$ cat src/rtl/uart_tx_cfg.sv
// uart_tx_cfg: parametrised UART transmitter with a one-word holding buffer.
// Frames are start bit, DATA_BITS data bits LSB first, an optional parity bit
// and STOP_BITS stop bits. Each bit lasts CLK_PER_BIT clocks. A word taken
// while a frame is in flight is held and follows with no idle gap.
// Optional feature: define UART_TX_BREAK_EN to add i_break (line break state).
// Ports:
//   clk      rising-edge clock
//   rst      asynchronous active-high reset
//   i_valid  i_data valid; accepted when i_valid & o_ready
//   i_data   word to send (DATA_BITS wide)
//   o_ready  holding buffer empty
//   o_tx     registered serial line, idles high
//   o_busy   frame (or break) in progress
//   o_done   one-cycle pulse after the last stop bit of a frame
//   o_state  FSM state for debug
//   i_break  (UART_TX_BREAK_EN only) hold the line low while high
module uart_tx_cfg #(
    parameter int unsigned CLK_PER_BIT = 87,
    parameter int unsigned DATA_BITS   = 8,
    parameter int unsigned PARITY_MODE = 0,
    parameter int unsigned STOP_BITS   = 1
) (
    input  logic                 clk,
    input  logic                 rst,
    input  logic                 i_valid,
    input  logic [DATA_BITS-1:0] i_data,
    output logic                 o_ready,
    output logic                 o_tx,
    output logic                 o_busy,
    output logic                 o_done,
    output logic [2:0]           o_state
`ifdef UART_TX_BREAK_EN
    ,
    input  logic                 i_break
`endif
);

    localparam int unsigned CNT_W  = $clog2(CLK_PER_BIT);
    localparam int unsigned IDX_W  = 4;
    localparam bit          PAR_EN = (PARITY_MODE == 1) || (PARITY_MODE == 2);

    typedef enum logic [2:0] {
        S_IDLE   = 3'd0,
        S_START  = 3'd1,
        S_DATA   = 3'd2,
        S_PARITY = 3'd3,
        S_STOP   = 3'd4,
        S_BREAK  = 3'd5
    } state_t;

    state_t               state_q, state_d;
    logic [CNT_W-1:0]     cnt_q, cnt_d;
    logic [IDX_W-1:0]     idx_q, idx_d;
    logic [DATA_BITS-1:0] shift_q, shift_d;
    logic [DATA_BITS-1:0] buf_q, buf_d;
    logic                 buf_full_q, buf_full_d;
    logic                 par_q, par_d;
    logic                 tx_q, tx_d;
    logic                 busy_q, busy_d;
    logic                 done_q, done_d;

    logic bit_end, last_data, last_stop, frame_end, hs, brk;
    logic enter_start, load_direct;

    function automatic logic parity_of(input logic [DATA_BITS-1:0] w);
        return (PARITY_MODE == 1) ? ~^w : ^w;
    endfunction

`ifdef UART_TX_BREAK_EN
    // Set while the post-break mark period runs, so it ends without o_done.
    logic mark_q, mark_d;
    assign brk     = i_break;
    assign o_ready = ~buf_full_q & (state_q != S_BREAK);
`else
    assign brk     = 1'b0;
    assign o_ready = ~buf_full_q;
`endif

    assign hs        = i_valid & o_ready;
    assign bit_end   = (cnt_q == CNT_W'(CLK_PER_BIT - 1));
    assign last_data = (idx_q == IDX_W'(DATA_BITS - 1));
    assign last_stop = (idx_q == IDX_W'(STOP_BITS - 1));
    assign frame_end = (state_q == S_STOP) & bit_end & last_stop;

    // State register.
    always_ff @(posedge clk or posedge rst) begin
        if (rst) state_q <= S_IDLE;
        else     state_q <= state_d;
    end

    // Next-state logic.
    always_comb begin
        state_d = state_q;
        case (state_q)
            S_IDLE: begin
                if (brk)          state_d = S_BREAK;
                else if (i_valid) state_d = S_START;
            end
            S_START:  if (bit_end) state_d = S_DATA;
            S_DATA:   if (bit_end && last_data) state_d = PAR_EN ? S_PARITY : S_STOP;
            S_PARITY: if (bit_end) state_d = S_STOP;
            S_STOP: begin
                if (frame_end) begin
                    if (brk)                         state_d = S_BREAK;
                    else if (buf_full_q || i_valid)  state_d = S_START;
                    else                             state_d = S_IDLE;
                end
            end
`ifdef UART_TX_BREAK_EN
            S_BREAK:  if (!i_break) state_d = S_STOP;
`endif
            default:  state_d = S_IDLE;
        endcase
    end

    // Datapath and registered-output next values.
    always_comb begin
        cnt_d      = '0;
        idx_d      = idx_q;
        shift_d    = shift_q;
        buf_d      = buf_q;
        buf_full_d = buf_full_q;
        par_d      = par_q;
        busy_d     = (state_d != S_IDLE);
        done_d     = frame_end;
        tx_d       = 1'b1;

        if ((state_q == S_START || state_q == S_DATA || state_q == S_PARITY ||
             state_q == S_STOP) && !bit_end)
            cnt_d = cnt_q + CNT_W'(1);

        // idx counts data bits in DATA and stop bits in STOP.
        if (state_d != state_q) idx_d = '0;
        else if (bit_end)       idx_d = idx_q + IDX_W'(1);

        if (state_q == S_DATA && bit_end) shift_d = shift_q >> 1;

        // A new frame takes the buffered word first, else the word on the bus.
        enter_start = (state_d == S_START) && (state_q != S_START);
        load_direct = enter_start && !buf_full_q;
        if (enter_start) begin
            if (buf_full_q) begin
                shift_d    = buf_q;
                par_d      = parity_of(buf_q);
                buf_full_d = 1'b0;
            end else begin
                shift_d = i_data;
                par_d   = parity_of(i_data);
            end
        end
        if (hs && !load_direct) begin
            buf_d      = i_data;
            buf_full_d = 1'b1;
        end

        case (state_d)
            S_START:  tx_d = 1'b0;
            S_DATA:   tx_d = shift_d[0];
            S_PARITY: tx_d = par_d;
            S_BREAK:  tx_d = 1'b0;
            default:  tx_d = 1'b1;
        endcase

`ifdef UART_TX_BREAK_EN
        mark_d = mark_q;
        if (state_q == S_BREAK && state_d == S_STOP) mark_d = 1'b1;
        else if (frame_end)                           mark_d = 1'b0;
        done_d = frame_end & ~mark_q;
`endif
    end

    // Datapath and output registers.
    always_ff @(posedge clk or posedge rst) begin
        if (rst) begin
            cnt_q      <= '0;
            idx_q      <= '0;
            shift_q    <= '0;
            buf_q      <= '0;
            buf_full_q <= 1'b0;
            par_q      <= 1'b0;
            tx_q       <= 1'b1;
            busy_q     <= 1'b0;
            done_q     <= 1'b0;
        end else begin
            cnt_q      <= cnt_d;
            idx_q      <= idx_d;
            shift_q    <= shift_d;
            buf_q      <= buf_d;
            buf_full_q <= buf_full_d;
            par_q      <= par_d;
            tx_q       <= tx_d;
            busy_q     <= busy_d;
            done_q     <= done_d;
        end
    end

`ifdef UART_TX_BREAK_EN
    always_ff @(posedge clk or posedge rst) begin
        if (rst) mark_q <= 1'b0;
        else     mark_q <= mark_d;
    end
`endif

    assign o_tx    = tx_q;
    assign o_busy  = busy_q;
    assign o_done  = done_q;
    assign o_state = state_q;

endmodule
$ cat config.mk
export PLATFORM = asap7
export DESIGN_NAME = uart_tx_cfg
export DESIGN_NICKNAME = d
export VERILOG_FILES = /design/src/rtl/uart_tx_cfg.sv
export SDC_FILE = /design/constraint.sdc
export NUM_CORES = 1
export LEC_CHECK = 0
export BUFFER_PORTS_ARGS = -buffer_cell BUFx3_ASAP7_75t_R
export CAP_MARGIN = 30
export CORE_MARGIN = 1
export CORE_UTILIZATION = 48
export CORNER = WC
export CTS_BUF_LIST = BUFx4_ASAP7_75t_R BUFx8_ASAP7_75t_R BUFx16f_ASAP7_75t_R
export DETAILED_ROUTE_END_ITERATION = 8
export PLACE_DENSITY = 0.68
export SLEW_MARGIN = 20
export SYNTH_ARGS = -nofsm -noshare
export SYNTH_HDL_FRONTEND = slang
export SYNTH_SLANG_ARGS = --single-unit
$ cat constraint.sdc
# times in ps, capacitances in fF
create_clock -name clk -period 760 [get_ports clk]
set_input_delay 38 -clock clk [delete_from_list [all_inputs] [get_ports clk]]
set_output_delay 38 -clock clk [all_outputs]
set_load 3 [all_outputs]
==> results of run 1 <==
## per-stage QoR
step / instance area, um^2 / setup WS [ps] / std cells / utilization [%]
after floorplan: 32.03 / 265.9 / 247 / -
after global placement: 34.38 / 224.0 / 313 / 55.31
after detailed placement: 34.38 / 218.4 / 313 / 55.31
after CTS: 35.78 / 216.1 / 329 / 57.57
after global routing: 35.78 / 195.2 / 329 / 57.57
final: 35.78 / 216.9 / 329 / 57.57
## cells in the mapped netlist, types with 3 or more instances
library cell,count,area [um^2]
XNOR2x2_ASAP7_75t_R,16,2.566
DFFASRHQNx1_ASAP7_75t_R,35,13.27
NOR2x1_ASAP7_75t_R,15,1.312
BUFx2_ASAP7_75t_R,5,0.3645
OR3x1_ASAP7_75t_R,9,0.7873
AND2x2_ASAP7_75t_R,12,1.050
INVx1_ASAP7_75t_R,27,1.181
AO22x1_ASAP7_75t_R,6,0.7873
OAI21x1_ASAP7_75t_R,3,0.3499
XOR2x2_ASAP7_75t_R,3,0.4811
NAND2x1_ASAP7_75t_R,16,1.400
OR2x2_ASAP7_75t_R,3,0.2624
AND3x1_ASAP7_75t_R,12,1.050
AO21x1_ASAP7_75t_R,19,1.662
OA21x2_ASAP7_75t_R,10,1.021
## per-layer routing
| metal | GRT usage (%) | routed length [um] |
|---|---|---|
| M2 | 14.96 | 204 |
| M3 | 11.84 | 217 |
| M4 | 1.972 | 32 |
| M5 | 2.185 | 15 |
| M6 | 0 | 0 |
| M7 | 0 | 0 |
## where the power goes
group / switching (uW) / total [uW] / internal [uW]
clock network: 13.1 / 26.2 / 13.0
registers: 12.6 / 67.2 / 54.6
logic: 24.7 / 69.3 / 44.4
## flip-flops by register name (all words and copies together) (netlist names)
name	count
buf_q	8
shift_q	8
cnt_q	7
idx_q	4
o_state	3
buf_full_q	1
o_busy	1
o_done	1
o_tx	1
par_q	1
## cell type report
| class | instances | area share [%] |
|---|---|---|
| flip-flops and latches | 35 | 37.08 |
| well taps | 58 | 4.727 |
| clock inverters | 1 | 0.1630 |
| repair buffers | 27 | 6.194 |
| clock buffers | 6 | 1.915 |
| inverters | 27 | 3.341 |
| multi-input cells | 140 | 42.30 |
| tie cells | 35 | 4.279 |
## timing repair
| action | in CTS | in global routing |
|---|---|---|
| resized for setup | 0 | 0 |
| hold buffers | 9 | 0 |
| endpoints found under the hold margin | 9 | 0 |
## worst paths after layout
path / from / to / slack (ps)
worst max register to register: cnt_q[0]$_DFF_PP0_ / buf_q[6]$_DFFE_PP0P_ / 217
worst min register to register: shift_q[2]$_DFFE_PP0P_ / shift_q[2]$_DFFE_PP0P_ / 103
max in group asynchronous: rst / o_tx$_DFF_PP1_ / 641
worst max-delay path: cnt_q[0]$_DFF_PP0_ / buf_q[6]$_DFFE_PP0P_ / 217
worst min-delay path: rst / buf_q[0]$_DFFE_PP0P_ / 12
min in group clk: i_data[2] / buf_q[2]$_DFFE_PP0P_ / 19
## cells by family after synthesis
| kind of cell | share of synthesized area (%) |
|---|---|
| compound gates | 17.23 |
| xor+xnor | 9.976 |
| buf+inv | 6.874 |
| flops | 43.44 |
| other cells | 0.1432 |
| simple gates | 22.34 |
==> summary by stage, run 1 <==
Die
The floorplan has 29 rows. In this run the horizontal extent of the chip is 9.977 um. The core area is 62.15 um^2. The boundary pin count is 18.

The initial core utilization is between 40% and 50%. From bottom edge to top edge, the die measures approximately 10 um. The die covers 99.54 um^2.

Power
In this run the static leakage power is roughly 0.34 uW. The final total power is between 150 and 200 uW. Power spread over the standard cell area amounts to 4548 nW/um^2. The worst-case IR drop observed on VDD is 0.001250 V.

Synth
The fraction of registers with async set or reset after synthesis is between 90% and 100%. After technology mapping, the gate count stands at ~210. Counting flops and latches in the post-synthesis netlist gives 35.

In this run, distinct cell masters in the synthesized netlist total 31. The synthesized netlist occupies a cell area of 30.55 um^2. For this run, the number of Yosys warnings is 1.

The most used flip-flop cell after synthesis is DFFASRHQNx1_ASAP7_75t_R. Sequential cells were found to cover between 40% and 50% of the synthesized design area. The mean cell area of the mapped netlist is 0.1434 um^2.

Timing
The worst max-slew margin expressed relative to the limit is 27.18%. The final-report max-slew violation count was 0. The number of hold-slack violations in the final timing report is 0. Setup repair after global routing left no endpoint under its margin. At the pin with the least slew margin, the transition time is 233.0 ps.

The worst hold slack after final layout is 11.61 ps. Of the available clock period, the critical path in the final layout requires slightly above 70%. The worst path in the final design needs a cycle of 543.1 ps, including I/O delays and setup.

The peak clock frequency supported by timing is ~1800 MHz. The total negative slack is 0 ps. On the final layout, the worst clock skew is 4.298 ps.

The total of endpoints with negative setup slack in the final report is 0.

Detailed routing
The violation count after the first detailed-route iteration is 44. Across all layers, the routed design uses 1964 vias. The final layout contains routed wiring with a total length of 469 um.

The number of DRC violations after detailed routing is 0. The per-cell via count in the routed design is ~6.0. The number of nets with antenna violations after detailed routing is 0. The count of TritonRoute iterations in the first routing pass is 3.

Dividing the detail-routed wire length by the instance count gives 1.426 um.

Clocking
The number of clock sinks seen by CTS is 35. The total CTS buffers is 5. The CTS tree is built. The root buffer cell chosen for the clock tree is BUFx4_ASAP7_75t_R. The clock slew at the register clock pins of the worst setup and hold paths is 31 ps.

The clock latency on the worst-skew pair is 78 ps. The longest clock path from root to sink contains 2 buffers. The number of setup buffers added after CTS is 0. The depth of the CTS H-tree is 2.

Final layout
The post-route netlist has 30.63% of its cells at a drive strength greater than 1. The area of the multi-input gates is 15.13 um^2. 0 antenna diodes ended up in the layout. The count of filler cells inserted in the layout is around 360. Registers take 13.27 um^2. In the layout the commonest cells are 35 x DFFASRHQNx1_ASAP7_75t_R, 35 x TIEHIx1_ASAP7_75t_R, 26 x INVx1_ASAP7_75t_R, 19 x AO21x1_ASAP7_75t_R, 17 x BUFx3_ASAP7_75t_R.

The number of nets in the layout is 282. The area growth from synthesis to layout is 17.14%.

Critical path
The cell family contributing the most delay on the critical path is simple AND/OR/NAND/NOR gates. Along the worst path, the maximum fanout reaches 16. The startpoint class of the critical path is a flop. The type of element capturing the critical path is a flop.

The path length in cells of the critical path is 5. The critical path is of the reg -> reg type. The arrival time at the worst endpoint is 593 ps. The maximum single-stage delay on the critical path is 124 ps. The critical-path cell with the highest stage delay is DFFASRHQNx1_ASAP7_75t_R. The combined buffer and inverter count along the critical path is 0. For the worst flop-to-flop path, the logic depth is 5.

The critical path goes through AND2x2 -> AND5x2 -> AO31x2 -> OR3x1 -> OA21x2. The data required time at the worst endpoint is 810 ps.

Global route
The largest net degree at the start of global routing is 36. The total routing usage reported by global routing is 6.313%. The total congestion overflow is 0.

The via count of the first global-routing pass came to 1843. The global-route wire length before repair is between 800 and 900 um.

Placement
The HPWL after detailed placement is 355.2 um. The quantity of I/O buffers inserted on ports is 17. The routability congestion estimate from global placement is between 0.5 and 0.6.

Hold path
The class of the most critical hold timing path is in -> async.

Outcome
The run finished with clean final reports.

Run
The number of max-cap violations is 0.
No activity file was read; power rests on OpenSTA's default activity.
==> run 2, diff against run 1 <==
Clock period 760 ps to 541 ps, I/O delays scaled along.
==> summary by stage, run 2 (synthesis gave the netlist of run 1 again) <==
Detailed routing
The number of nets with antenna violations after detailed routing was 0 (unchanged). The per-cell via count in the routed design was 5.994 (+0.41%). The routed wire length is 477 um (+1.7%). The violation count after the first detailed-route iteration is 24 (-45%). The routed wire length per instance came to 1.424 um (-0.12%). The count of TritonRoute iterations in the first routing pass is 3 (unchanged). The number of DRC violations after detailed routing was 0 (unchanged). The total via count in the routed design is 2008 (+2.2%).

Clocking
The number of setup buffers added after CTS is 0 (unchanged). The clock slew at the register clock pins of the worst setup and hold paths came to 34 ps (+3 ps). The depth of the CTS H-tree is 2 (unchanged).

Clock tree synthesis selected as its root buffer the cell BUFx4_ASAP7_75t_R. The total CTS buffers is 5 (unchanged). The post-CTS resize count came to 0 (unchanged).

The clock latency on the worst-skew pair is 80 ps (+2 ps). The clock tree buffer depth came to 2 (unchanged). The number of clock sinks seen by CTS is 35 (unchanged). TritonCTS built the clock tree.

Placement
The instance area after placement was 34.76 um^2 (+1.1%). The detailed placement HPWL is 353.9 um (-0.37%). The number of cells after detailed placement is 318 (+1.6%). The quantity of I/O buffers inserted on ports was 17 (unchanged). The routability congestion estimate from global placement is 0.5534 (about the same).

Critical path
The depth of the worst register-to-register path is 6 (+1). The maximum fanout along the worst path came to 7 (-9). The arrival time at the worst endpoint is 552 ps (-41 ps).

The category of the critical setup timing path is reg -> reg. The data required time at the worst endpoint is 593 ps (-217 ps). In this run the critical register-to-register path is captured at idx_q[2]$_DFFE_PP0P_. The worst register-to-register path begins at cnt_q[0]$_DFF_PP0_. The startpoint class of the critical path is a flop. The worst reg-to-reg setup slack is 41 ps (-176 ps).

The type of element capturing the critical path is a flop.

Final layout
The largest registers in the layout are buf_q: 8 flops, shift_q: 8 flops, cnt_q: 7 flops. The number of nets in the layout is 287 (+1.8%). The total inserted antenna cells is 0 (unchanged). The count of filler cells inserted in the layout was 350 (-3.8%). The cell area after layout is 36.30 um^2 (+1.5%). The share of post-route cells with drive strength above 1 is 32.13% (+1.5 points). The final instance count without filler cells was 335 (+1.8%).

In the layout the commonest cells are 35 x DFFASRHQNx1_ASAP7_75t_R, 35 x TIEHIx1_ASAP7_75t_R, 26 x INVx1_ASAP7_75t_R, 19 x AO21x1_ASAP7_75t_R, 18 x BUFx3_ASAP7_75t_R. From synthesis to final layout, the design area changed by 18.85%.

Global route
The largest net degree at the start of global routing is 36 (unchanged). The total routing usage reported by global routing came to 6.451% (+0.14 points). The global-route wire length before repair came to 826 um (+1.2%). The total congestion overflow is 0 (unchanged). The via count of the first global-routing pass is 1910 (+3.6%).

Timing
The worst hold slack after final layout is -2.212 ps (-13.82 ps). The post-route clock skew came to 4.912 ps (+0.6135 ps). The total negative slack is 0 ps (unchanged). The measured slew at the worst slew-check pin was 230.1 ps (-2.943 ps). The total of endpoints with negative setup slack in the final report is 0 (unchanged). The peak clock frequency supported by timing came to 2000 MHz (+8.6%). The final-report max-slew violation count is 0 (unchanged). The number of hold-slack violations in the final timing report is 17 (+17).

Setup repair after global routing left no endpoint under its margin. The worst max-slew margin expressed relative to the limit is 28.10% (+0.92 points). The clock period minus final worst setup slack is 500.1 ps (-42.98 ps). The final critical-path share of the clock period is 92.44% (+21 points).

Die
The core area came to 62.15 um^2 (unchanged). The die height is 9.977 um (unchanged). The initial core utilization is 49.14% (unchanged). The die span in x is 9.977 um (unchanged).

The area enclosed by the die boundary was 99.54 um^2 (unchanged). The number of placement rows was 29 (unchanged). The boundary pin count came to 18 (unchanged).

Outcome
The checks that failed: hold timing. The run finished, with violations left.

Run
The number of max-cap violations is 0 (unchanged).

Power
The leakage power is 0.3457 uW (+3.0%). The power density normalized to cell area is 6503 nW/um^2 (+43%). The maximum resistive drop on vdd came to 0.002045 V (+64%).

The final total power came to 236.1 uW (+45%).

Hold path
The worst hold path belongs to the class in -> async.
[run 2: cell count changes in the layout (fill, tap and decap cells not counted), sizes merged]
cell / previous run / this run
BUF: 33 / 39
[run 2: area by class of cell]
cell class | count | area [um^2] | share of cell area (%)
Tap cell | 58 | 1.691 | 4.659
Clock inverter | 1 | 0.1021 | 0.2811
Timing Repair Buffer | 32 | 2.595 | 7.149
Sequential cell | 35 | 13.27 | 36.55
Clock buffer | 7 | 0.7873 | 2.169
Tie cell | 35 | 1.531 | 4.217
Multi-Input combinational cell | 140 | 15.13 | 41.69
Inverter | 27 | 1.196 | 3.293
[run 2: critical path, stage by stage (launching register included)]
cell,delay (ps)
DFFASRHQNx1_ASAP7_75t_R,125
NAND2x1_ASAP7_75t_R,22
OR5x1_ASAP7_75t_R,109
AND2x2_ASAP7_75t_R,56
OR4x1_ASAP7_75t_R,64
AOI221x1_ASAP7_75t_R,45
AND3x1_ASAP7_75t_R,49
[run 2: timing repair]
action,CTS,global route
endpoints found under the hold margin,9,0
endpoints found under the setup margin,0,0
hold buffers,9,0
[run 2: worst max-delay path by stage]
| stage | startpoint | endpoint | slack, ps |
|---|---|---|---|
| floorplan | cnt_q[1]$_DFF_PP0_ | o_tx$_DFF_PP1_ | 47 |
| global placement | cnt_q[0]$_DFF_PP0_ | idx_q[2]$_DFFE_PP0P_ | 51 |
| detailed placement | cnt_q[0]$_DFF_PP0_ | idx_q[2]$_DFFE_PP0P_ | 50 |
| CTS | cnt_q[0]$_DFF_PP0_ | idx_q[2]$_DFFE_PP0P_ | 44 |
| global route | cnt_q[0]$_DFF_PP0_ | idx_q[2]$_DFFE_PP0P_ | 27 |
| finish | cnt_q[0]$_DFF_PP0_ | idx_q[2]$_DFFE_PP0P_ | 41 |
[run 2: metal layers]
layer	track usage, %	vias to the layer above	share of wire (%)	wire, um
M7	0	-	0	0
M6	0	0	0	0
M5	2.656	0	3.1	15
M4	1.767	13	6.3	30
M3	12.19	74	47	225
M2	15.04	1127	43	206
M1	-	794	-	-
[run 2: power by group]
part	total, uW	internal [uW]	switching (uW)
Clock	41.9	21.4	20.5
Sequential	91.6	76.6	15.0
Combinational	103	64.2	38.1
[run 2: stage by stage]
step	setup WS, ps	util (%)
2_1_floorplan	46.94	-
3_3_place_gp	50.81	55.92
3_5_place_dp	49.80	55.92
4_1_cts	43.89	58.41
5_1_grt	26.61	58.41
6_report	40.88	58.41
==> run 3, diff against run 2 <==
Settings changed: CELL_PAD_IN_SITES_DETAIL_PLACEMENT set to 0, CELL_PAD_IN_SITES_GLOBAL_PLACEMENT set to 1, CTS_CLUSTER_SIZE set to 40, PLACE_DENSITY 0.68 to not set, PLACE_DENSITY_LB_ADDON set to 0.1.
==> summary by stage, run 3 (synthesis gave the netlist of run 1 again) <==
Outcome
The run finished with clean final reports.

Timing
The worst hold slack after final layout is 5.743 ps (+7.955 ps). The total negative slack came to 0 ps (unchanged). The peak clock frequency supported by timing is 1997 MHz (-0.11%). The clock period minus final worst setup slack is 500.7 ps (+0.5317 ps). The final-report max-slew violation count is 0 (unchanged). The number of hold-slack violations in the final timing report is 0 (-17). The minimum setup slack in the final design came to 40.34 ps (-0.5317 ps).

The measured slew at the worst slew-check pin came to 131.5 ps (-98.55 ps). The final critical-path share of the clock period was 92.54% (+0.098 points). Setup repair after global routing left no endpoint under its margin.

The post-route clock skew is 4.863 ps (-0.04907 ps). The worst max-slew margin expressed relative to the limit was 58.90% (+31 points). The total of endpoints with negative setup slack in the final report came to 0 (unchanged).

Power
The switching share of total power was 32.22% (+1.0 points). The share of power burned in the clock network is 15.7% (-2.0 points). The power spent charging and discharging nets is 74.54 uW (+1.3%). The power density normalized to cell area was 6286 nW/um^2 (-3.3%).

The maximum resistive drop on vdd is 0.001919 V (-6.2%). The share of total power in combinational logic was 44.7% (+1.3 points). The design internal power came to 156.4 uW (-3.5%).

The power share of the sequential group is 39.6% (+0.8 points). The leakage power is 0.3540 uW (+2.4%).

Final layout
The final instance count without filler cells came to 341 (+1.8%). The largest registers in the layout are buf_q: 8 flops, shift_q: 8 flops, cnt_q: 7 flops. The cell area after layout is 36.80 um^2 (+1.4%). The number of nets in the layout came to 293 (+2.1%). The total inserted antenna cells was 0 (unchanged). Leaving out fill and tap cells, the most frequent cells in the layout are 35 x DFFASRHQNx1_ASAP7_75t_R, 35 x TIEHIx1_ASAP7_75t_R, 26 x INVx1_ASAP7_75t_R, 19 x AO21x1_ASAP7_75t_R.

The share of post-route cells with drive strength above 1 was 33.57% (+1.4 points). The area growth from synthesis to layout is 20.48%.

Clocking
The total CTS buffers is 5 (unchanged). The total of hold buffers inserted after clock tree synthesis is 10 (+1). The root buffer cell is BUFx4_ASAP7_75t_R.

The clock slew at the register clock pins of the worst setup and hold paths is 34 ps (about the same). The post-CTS resize count is 0 (unchanged). The depth of the CTS H-tree was 2 (unchanged). The number of clock sinks seen by CTS came to 35 (unchanged).

TritonCTS built the clock tree. The number of setup buffers added after CTS came to 0 (unchanged). The clock tree buffer depth came to 2 (unchanged).

The clock latency on the worst-skew pair is 79 ps (about the same).

Critical path
The critical path is of the reg -> reg type. The worst reg-to-reg setup slack was 40 ps (about the same). The depth of the worst register-to-register path is 6 (unchanged). The maximum fanout along the worst path is 7 (unchanged).

The endpoint of the lowest-slack register-to-register path is idx_q[1]$_DFFE_PP0P_. The worst setup path is captured at a flop. The data required time at the worst endpoint is 593 ps (about the same). The capture point of the critical path is idx_q[1]$_DFFE_PP0P_. The arrival time at the worst endpoint was 552 ps (about the same).

The worst register-to-register path begins at cnt_q[0]$_DFF_PP0_. The start point of the critical path is cnt_q[0]$_DFF_PP0_. The startpoint class of the critical path is a flop.

Global route
The via count of the first global-routing pass is 1845 (-3.4%). The largest net degree at the start of global routing is 36 (unchanged). The total routing usage reported by global routing is 6.169% (-0.28 points). The global-route wire length before repair was 796 um (-3.6%). The total congestion overflow is 0 (unchanged).

Detailed routing
The number of DRC violations after detailed routing is 0 (unchanged). The routed length on M2 is 213 um (+3.4%). The violation count after the first detailed-route iteration was 39 (+63%). Signal routing reaches up to M5. The routed wire length per instance came to 1.405 um (-1.3%). The routed wire length was 479 um (+0.42%).

The count of TritonRoute iterations in the first routing pass is 4 (+1). The number of nets with antenna violations after detailed routing was 0 (unchanged). The total via count in the routed design is 2034 (+1.3%). The per-cell via count in the routed design is 5.965 (-0.49%). The routed wire length on M3 is 220 um (-2.2%). The total M4 wirelength after detailed routing is 32 um (+6.7%).

Placement
The quantity of I/O buffers inserted on ports is 17 (unchanged). The detailed placement HPWL is 356.3 um (+0.68%). The routability congestion estimate from global placement is 0.5719 (+3.3%). The instance area after placement is 34.83 um^2 (+0.21%). The placement-stage worst setup slack is 48.01 ps (-1.793 ps).

The number of cells after detailed placement is 319 (+0.31%).

Die
The die height is 9.977 um (unchanged). The core area is 62.15 um^2 (unchanged). The die span in x is 9.977 um (unchanged). The area enclosed by the die boundary is 99.54 um^2 (unchanged). The initial core utilization is 49.14% (unchanged). The boundary pin count is 18 (unchanged).

The number of placement rows is 29 (unchanged).

Hold path
The class of the most critical hold timing path is in -> reg.

Run
The number of max-cap violations is 0 (unchanged).
## run 3: layer usage
layer / vias to the layer above / global-route usage, %
M2: 1144 / 14.98
M7: - / 0
M3: 69 / 11.12
M6: 0 / 0
M5: 0 / 2.014
M4: 15 / 2.260
M1: 806 / -
## run 3: worst min-delay path by stage
stage	from	end	slack [ps]	cells past startpoint
after global routing	i_data[1]	buf_q[1]$_DFFE_PP0P_	2	3
after global placement	i_data[4]	buf_q[4]$_DFFE_PP0P_	69	2
after CTS	i_data[4]	buf_q[4]$_DFFE_PP0P_	4	3
after floorplan	i_valid	buf_full_q$_DFFE_PP0P_	41	2
after detailed placement	i_data[4]	buf_q[4]$_DFFE_PP0P_	69	2
final	i_data[4]	buf_q[4]$_DFFE_PP0P_	6	3
## run 3: cell type report
| class | instances | area (um^2) |
|---|---|---|
| Sequential cell | 35 | 13.27 |
| Clock buffer | 5 | 0.5103 |
| Fill cell | 344 | 25.35 |
| Tie cell | 35 | 1.531 |
| Clock inverter | 3 | 0.2333 |
| Multi-Input combinational cell | 140 | 15.13 |
| Timing Repair Buffer | 38 | 3.237 |
| Tap cell | 58 | 1.691 |
| Inverter | 27 | 1.196 |
## run 3: stage by stage
stage	utilization (%)	power [uW]
after floorplan	-	183.5
after global placement	56.04	193.8
after detailed placement	56.04	194.2
after CTS	58.41	231.5
after global routing	59.21	239.9
final	59.21	231.3
## run 3: worst max-delay path: stages, from the launching register on
cell and delay (ps):
DFFASRHQNx1_ASAP7_75t_R 127, NAND2x1_ASAP7_75t_R 23, OR5x1_ASAP7_75t_R 108, AND2x2_ASAP7_75t_R 56
OR4x1_ASAP7_75t_R 62, AOI221x1_ASAP7_75t_R 45, AND3x1_ASAP7_75t_R 50
## run 3: power by group through the flow
stage | combinational, uW | clock [uW] | sequential [uW]
final | 104 | 36.3 | 91.5
after global routing | 108 | 38.6 | 92.9
after CTS | 103 | 37.2 | 91.6
after detailed placement | 101 | 0 | 93.0
after global placement | 101 | 0 | 93.0
after floorplan | 91.3 | 0 | 92.2
